--- src/rtl/gf2_pkg.sv ---
// Shared types, widths and helper functions for the GF(2) polynomial divider.
package gf2_pkg;

  localparam int unsigned N    = 117;
  localparam int unsigned DW   = 2 * N - 1;
  localparam int unsigned RW   = N - 1;
  localparam int unsigned DEGW = $clog2(N);
  localparam int unsigned CW   = $clog2(2 * N);

  typedef enum logic [1:0] {IDLE, DIV, DONE} state_t;

  typedef struct packed {
    logic          q;
    logic [RW-1:0] r;
  } step_t;

  // Index of the highest set coefficient; 0 for the zero polynomial.
  function automatic logic [DEGW-1:0] deg_of(input logic [N-1:0] b);
    logic [DEGW-1:0] d;
    d = '0;
    for (int unsigned i = 0; i < N; i++) begin
      if (b[i]) d = DEGW'(i);
    end
    return d;
  endfunction

  // One long-division step; coefficient d of the shifted remainder is cancelled.
  function automatic step_t gf2_step(input logic [RW-1:0] r, input logic din,
                                     input logic [N-1:0] b, input logic [DEGW-1:0] d);
    logic [N-1:0] t;
    step_t        s;
    t   = {r, din};
    s.q = t[d];
    s.r = RW'(t ^ (s.q ? b : '0));
    return s;
  endfunction

endpackage

--- src/rtl/gf2_poly_div_deg_enc.sv ---
// Priority encoder: degree of an N-bit polynomial plus a zero flag.
module gf2_deg_enc
  import gf2_pkg::*;
(
  input  logic [N-1:0]    b,
  output logic [DEGW-1:0] d_c,
  output logic            zero_c
);

  assign d_c    = deg_of(b);
  assign zero_c = (b == '0);

endmodule

--- src/rtl/gf2_poly_div.sv ---
// Sequential MSB-first GF(2) long divider: D = Q*B ^ R, deg R < deg B.
// GF2_DIV_RADIX4_EN selects two chained division steps per cycle.
module gf2_poly_div
  import gf2_pkg::*;
(
  input  logic          clk,
  input  logic          rst,
  input  logic          in_valid,
  output logic          in_ready,
  input  logic [DW-1:0] dividend,
  input  logic [N-1:0]  divisor,
  output logic          out_valid,
  input  logic          out_ready,
  output logic [DW-1:0] quotient,
  output logic [RW-1:0] remainder,
  output logic          div_by_zero
);

`ifdef GF2_DIV_RADIX4_EN
  localparam int unsigned CYC = (DW + 1) / 2;
`else
  localparam int unsigned CYC = DW;
`endif

  state_t          state, state_nx;
  logic [DW-1:0]   ds, ds_nx;
  logic [N-1:0]    b_q, b_nx;
  logic [DEGW-1:0] d_q, d_nx;
  logic [CW-1:0]   cnt, cnt_nx;
  logic [DW-1:0]   q_nx;
  logic [RW-1:0]   r_nx;
  logic            dbz_nx;
  logic [DEGW-1:0] enc_d;
  logic            enc_zero;
  step_t           s1;
`ifdef GF2_DIV_RADIX4_EN
  step_t           s2;
`endif

  gf2_deg_enc u_deg_enc (
    .b      (divisor),
    .d_c    (enc_d),
    .zero_c (enc_zero)
  );

  // Next-state and datapath update.
  always_comb begin
    state_nx = state;
    ds_nx    = ds;
    b_nx     = b_q;
    d_nx     = d_q;
    cnt_nx   = cnt;
    q_nx     = quotient;
    r_nx     = remainder;
    dbz_nx   = div_by_zero;
    s1       = gf2_step(remainder, ds[DW-1], b_q, d_q);
`ifdef GF2_DIV_RADIX4_EN
    s2       = gf2_step(s1.r, ds[DW-2], b_q, d_q);
`endif
    unique case (state)
      IDLE: begin
        if (in_valid && in_ready) begin
          ds_nx    = dividend;
          b_nx     = divisor;
          d_nx     = enc_d;
          cnt_nx   = CW'(CYC);
          q_nx     = '0;
          r_nx     = '0;
          dbz_nx   = enc_zero;
          state_nx = enc_zero ? DONE : DIV;
        end
      end
      DIV: begin
`ifdef GF2_DIV_RADIX4_EN
        // Odd dividend length: the first cycle consumes a single bit.
        if (cnt == CW'(CYC)) begin
          r_nx  = s1.r;
          q_nx  = {quotient[DW-2:0], s1.q};
          ds_nx = ds << 1;
        end else begin
          r_nx  = s2.r;
          q_nx  = {quotient[DW-3:0], s1.q, s2.q};
          ds_nx = ds << 2;
        end
`else
        r_nx  = s1.r;
        q_nx  = {quotient[DW-2:0], s1.q};
        ds_nx = ds << 1;
`endif
        cnt_nx = cnt - CW'(1);
        if (cnt == CW'(1)) state_nx = DONE;
      end
      DONE: begin
        if (out_ready) state_nx = IDLE;
      end
      default: state_nx = IDLE;
    endcase
  end

  // State, datapath and registered outputs.
  always_ff @(posedge clk) begin
    if (rst) begin
      state       <= IDLE;
      ds          <= '0;
      b_q         <= '0;
      d_q         <= '0;
      cnt         <= '0;
      quotient    <= '0;
      remainder   <= '0;
      div_by_zero <= 1'b0;
      in_ready    <= 1'b1;
      out_valid   <= 1'b0;
    end else begin
      state       <= state_nx;
      ds          <= ds_nx;
      b_q         <= b_nx;
      d_q         <= d_nx;
      cnt         <= cnt_nx;
      quotient    <= q_nx;
      remainder   <= r_nx;
      div_by_zero <= dbz_nx;
      in_ready    <= (state_nx == IDLE);
      out_valid   <= (state_nx == DONE);
    end
  end

endmodule

--- config.mk ---
export PLATFORM = ihp-sg13g2
export DESIGN_NAME = gf2_poly_div
export DESIGN_NICKNAME = d
export VERILOG_FILES = /design/src/rtl/gf2_pkg.sv /design/src/rtl/gf2_poly_div_deg_enc.sv /design/src/rtl/gf2_poly_div.sv
export SDC_FILE = /design/constraint.sdc
export NUM_CORES = 2
export LEC_CHECK = 0
export BUFFER_PORTS_ARGS = -buffer_cell sg13g2_buf_2
export CORE_MARGIN = 25
export CORE_UTILIZATION = 50
export DETAILED_ROUTE_END_ITERATION = 10
export GPL_ROUTABILITY_DRIVEN = 0
export GPL_TIMING_DRIVEN = 0
export PLACE_DENSITY = 0.74
export SETUP_SLACK_MARGIN = 0.05
export SYNTH_ARGS = -nofsm -noshare
export SYNTH_HDL_FRONTEND = slang
export SYNTH_HIERARCHICAL = 1
export SYNTH_SLANG_ARGS = --single-unit
--- constraint.sdc ---
create_clock -name clk -period 3.2 [get_ports clk]
set_clock_uncertainty 0.05 [all_clocks]
set_input_delay 0.32 -clock clk [delete_from_list [all_inputs] [get_ports clk]]
set_output_delay 0.32 -clock clk [all_outputs]
set_load 0.01 [all_outputs]
Yosys cells after proc, flatten, opt, wreduce, memory -nomap -nowiden. Index checks and enable logic that the tools add are counted. Widths: inputs -> output; s select.

Register bits: 718. Input port bits: 354. Output and inout port bits: 352.

Add/subtract/negate cells: 1. $lt $le $gt $ge: 1. Equality and inequality tests: 5. Muxes and demuxes: 132. Bitwise operators: 1. Reduce and logical (&&, ||, !) cells: 7.

Operator list (count): $pmux 233 s2 (2); $mux 233 (2); $mux 7 (53); $mux 116 (2); $pmux 116 s2 (1); $mux 6 (32); $logic_not 117->1 (1); $xor 116x116->116 (1); $mux 5 (16); $mux 4 (8); $pmux 8 s2 (1); $mux 2 (6); $mux 3 (4); $eq 8x1->1 const B (1); $lt 7x8->1 const B (1); $mux 8 (1); $sub 8x1->8 const B (1); $bmux 1 s7 (1); $pmux 2 s3 (1); $eq 2x2->1 const B (2); $logic_not 2->1 (2); $reduce_and 2->1 (2); $eq 2x1->1 const B (1); $mux 1 (2); 3 further kinds (3).

Logic depth before layout (Yosys ltp).
Depth after elaboration: 116. Mapped depth: 12. Gate-level depth less buffers: 10.

Modules after synthesis. Netlist, hierarchy kept.

By module, submodules not included: gf2_poly_div (times used 1, cells an instance 3899, area an instance 64062.2 um^2, sequential area each 35125.0 um^2); gf2_deg_enc (times used 1, cells an instance 301, area an instance 2872.2 um^2, sequential area each 0.0 um^2).

Worst setup path before layout. OpenSTA, ideal clock, no wires.

Kind: reg-to-reg. Start: register d_q[0]. End: register remainder[100]. Library setup time: 0.127 ns. Arrival: 1.377 ns. Required time: 3.023 ns. Path slack: 1.646 ns. Cell stages (with the launch flop): 13. Path buffers: 5. Period minus slack after synthesis: 1.554 ns. Path through: dfrbpq_1 -> buf_16 -> buf_16 -> mux4_1 -> mux2_1 -> nor4_1 -> nor4_2 -> nand2b_1 -> buf_8 -> buf_16 -> buf_16 -> nand4_1 -> nand3_1.

Word-level cells in the longest chain between the ends: 5.

Ends and longest elaborated chain: from (decl) (RTL line gf2_poly_div.sv:28) `logic [DEGW-1:0] d_q, d_nx;`; from (signal assigned) (RTL line gf2_poly_div.sv:117) `d_q <= d_nx;`; $bmux 1 s7 (RTL line gf2_pkg.sv:33) `s.q = t[d];`; $mux 1 (implied by the code) (RTL line gf2_pkg.sv:33); $mux 116 (RTL line gf2_pkg.sv:34) `s.r = RW'(t ^ (s.q ? b : '0));`; $xor 116x116->116 (RTL line gf2_pkg.sv:34); $pmux 116 s2 (RTL line gf2_poly_div.sv:60) `unique case (state)`; to (signal assigned) (RTL line gf2_poly_div.sv:120) `remainder <= r_nx;`; to (decl) (RTL line gf2_poly_div.sv:15) `output logic [RW-1:0] remainder,`.

No other way between the ends. The select of a mux whose other input is x is not followed. A chain may end at the register's enable or synchronous reset.

Final worst setup path.
Start: register d_q[0]. End: register remainder[108].

The elaborated chain is that of the path after synthesis.

==> results.txt <==
----------------------------------------------------
[Outcome]
  Failing checks ... max-fanout violations
  Run status ... complete, but fails checks

[STA]
  Post-route fraction of the period consumed by the critical path ... 0.938
  Final Hold Violating Endpoints ... 0
  Min cycle time layout ... 3000 ps
  TNS Setup ... 0 ps
  Pins over their fanout limit ... 1
  Transition time of the tightest slew-check pin ... 487 ps
  Achievable clock frequency ... 333 MHz
  Worst Hold Slack ... 113 ps
  Pins Over Slew Limit ... 0
  Unrepaired setup endpoints after global routing ... false
  Relative slew margins ... 0.806
  Final Setup Violations ... 0

[Global routing]
  Pin count of the biggest net entering global routing ... 17
  Global-route wire length before repair ... 276000 um
  Via count of the first global-routing pass ... 35938
  GRT Residual Overflow ... 0
  Global-route usage over all layers ... 0.139
  Number of antenna violations at the first check in global routing ... 0

[Worst hold path]
  Class of the most critical hold timing path ... input pin to flop
  Instance count along the most critical hold path ... 3
  Worst hold path startpoint ... dividend[0]

[Yosys]
  Post-synthesis cell type count ... 36
  Synthesized area per cell ... 15.9 sq um
  Flops & latches, synth ... 717
  Cell area after technology mapping ... 66900 sq um
  Top post-synthesis cells by area ... sg13g2_dfrbpq_1, sg13g2_nor2_1, sg13g2_a22oi_1
  Synth Instances ... 4200
  Yosys top cell area share ... 0.525
  Yosys Warn Count ... 4
  Leading area contributor after synthesis ... sg13g2_dfrbpq_1
  Fraction of the yosys area taken by sequential cells ... 0.525

[Detailed routing]
  Antenna Violating Nets Remaining ... 0
  Via total after detailed routing ... 38768
  Routed len/inst ... 32.5 um
  DRC violation count after routing ... 0
  Number of violations reported at the end of detailed-routing iteration 0 ... 3467
  Detailed-route vias per instance ... 6.18
  Number of optimization iterations in the first detailed-route pass ... 5
  Overall routed net length ... 204000 um

[Flow run]
  Max-capacitance violation count ... 0

[Power]
  Pwr Density ... 274 nW/um^2
  Leak Pwr ... 3270 nW
  Max VDD drop ... 0.0116 V
  Sequential share of power ... 0.541
  Switching fraction of total power ... 0.208
  Net Sw Power ... 0.00509 W
  Relative contribution of the clock network to total power ... 0.322
  Combinational group share of total power ... 0.137
  Total internal power ... 0.0194 W

[Place]
  Placement Cell Area ... 80900 sq um
  Inst Count DP ... 5950
  Input/output buffers ... 704
  Dpl hpwl ... 156000 um

[Finish]
  Area overhead of the layout relative to synthesis ... 33.8%
  Most used cells in the layout excluding fill and tap cells ... sg13g2_nor2_1, sg13g2_buf_2, sg13g2_dfrbpq_1, sg13g2_tiehi, sg13g2_buf_1
  Post-route cell area ... 89500 sq um
  Total inserted antenna cells ... 0
  Non-filler instance count after layout ... 6276
  Most common library cell in the layout ignoring fill and taps ... sg13g2_nor2_1
  Fraction of layout instances using a drive strength above 1 ... 0.147
  Share of the core filled with cells ... 0.676
  # nets final ... 6625

[Setup path]
  Slowest cell delay on critical path ... 380 ps
  Element type at the critical path start ... flop
  Startpoint of the lowest-slack register-to-register path ... d_q[0]$_SDFFE_PP0P_
  Type of destination of the critical path ... flop
  Beginning of the critical path ... d_q[0]$_SDFFE_PP0P_
  Required @ worst endpoint ... 3360 ps
  Setup Crit Path Kind ... flop to flop
  Length in cells of the worst reg-to-reg path ... 15
  Library cell contributing the largest single delay on the critical path ... sg13g2_buf_1
  Critical path data arrival time ... 3160 ps
  CP cell instances ... buf_16 -> buf_8 -> buf_1 -> mux4_1 -> mux4_1 -> a22oi_1 -> nand2b_1 -> buf_8 -> buf_2 -> buf_16 -> buf_1 -> buf_16 -> buf_1 -> nand4_1 -> nand3_1
  Crit path max fanout ... 8

[Floorplanning]
  # rows ... 96
  Starting utilization of the core area ... 0.505
  Die boundary height ... 416 um
  DIE AREA ... 173000 sq um
  Core Footprint ... 133000 sq um
  I/O pin count ... 706
  Die W ... 416 um
  Num tapcells ... 0

[Clock network]
  Clk Latency, worst-skew pair ... 350 ps
  CTS Root Cell ... sg13g2_buf_16
  Clock tree from TritonCTS ... done
  Number of buffers created by CTS ... 107
  TritonCTS sink count ... 717
  Level count of the clock H-tree ... 4
  Largest buffer count on any clock path ... 3
  Clock slew at reported path FFs ... 30 ps
  Number of buffers added for setup after CTS ... 0

----------------------------------------------------
## path summary, 6_finish.rpt
path,end,slack [ps]
setup / recovery,remainder[108]$_SDFFE_PP0P_,200
hold / removal,ds[0]$_SDFFE_PP0P_,110
setup reg to reg,remainder[108]$_SDFFE_PP0P_,200
hold reg to reg,b_q[36]$_SDFFE_PP0P_,250
## stage by stage
step           setup WS, ps  total power (W)
3_3_place_gp           1090           0.0160
6_report                199           0.0245
3_5_place_dp           -255           0.0164
4_1_cts                 143           0.0242
5_1_grt                73.0           0.0252
2_1_floorplan          1650           0.0152
## power groups by stage
stage	combinational [W]	clock (W)	sequential [W]
after floorplan	0.00189	0	0.0133
final	0.00337	0.00790	0.0133
after CTS	0.00308	0.00789	0.0132
after global placement	0.00271	0	0.0133
after detailed placement	0.00306	0	0.0133
after global routing	0.00368	0.00824	0.0133
## worst max-delay path: cells and delay by family, from the launching register on
family,cells,cell delay [ps]
buffers and inverters,9,1510
muxes,2,650
and+or+nand+nor,3,290
DFF,1,220
AOI/OAI and AO/OA,1,130
## registers in the layout, summed over array words and instances, names as in the netlist
signal,flops
quotient,233
cnt,8
d_q,7
b_q,116
in_ready,1
div_by_zero,1
ds,233
remainder,116
out_valid,1
state,1
## cells by family after synthesis
| kind of cell | Yosys count | synth area share |
|---|---|---|
| simple gates | 2244 | 0.285 |
| buf+inv | 503 | 0.0661 |
| mux | 37 | 0.0193 |
| flops | 717 | 0.525 |
| xor+xnor | 1 | 0.000217 |
| other cells | 1 | 0.000108 |
| compound gates | 697 | 0.105 |
## cell type report
class | instances | area, sq um
Tie cell | 717 | 5200
Sequential cell | 717 | 35100
Fill cell | 6428 | 43000
Timing Repair Buffer | 1246 | 12300
Clock buffer | 114 | 5150
Inverter | 36 | 203
Multi-Input combinational cell | 2979 | 27400
Buffer | 467 | 4220
## cell usage after synthesis
master,n
sg13g2_nor2_1,990
sg13g2_inv_1,35
sg13g2_nor4_1,257
sg13g2_a21o_1,6
sg13g2_or3_1,4
sg13g2_buf_16,7
sg13g2_buf_2,29
sg13g2_tiehi,1
sg13g2_dfrbpq_1,717
sg13g2_buf_4,21
sg13g2_mux4_1,31
sg13g2_nand2b_1,12
sg13g2_a21oi_1,163
sg13g2_nor3_2,3
sg13g2_nand3b_1,3
sg13g2_xnor2_1,1
sg13g2_nor4_2,14
sg13g2_buf_1,388
sg13g2_nand2_2,1
sg13g2_mux2_1,6
sg13g2_or4_1,6
sg13g2_nand2_1,272
sg13g2_a221oi_1,8
sg13g2_nor3_1,22
sg13g2_buf_8,22
sg13g2_nor2b_1,245
sg13g2_and3_1,5
sg13g2_or2_1,15
sg13g2_and4_1,2
sg13g2_nand3_1,137
sg13g2_o21ai_1,166
sg13g2_nand4_1,129
sg13g2_nor2_2,1
sg13g2_inv_4,1
sg13g2_a22oi_1,354
sg13g2_and2_1,126
## layer usage
metal   vias up  global-route usage  routed length, um  part of all wire
Metal3     1959               0.219              86200              0.42
Metal1    18609                   -                  -                 -
Metal5        -                   0                287            0.0014
Metal4       44             0.00757              17000             0.083
Metal2    18156               0.343             100000              0.49
## repair_timing
item,4_1_cts,5_1_grt
setup endpoints to repair,23,9
gates resized for setup,4,2
endpoints found under the hold margin,0,212
hold buffers,0,212
(Power assumes the default switching activity.)
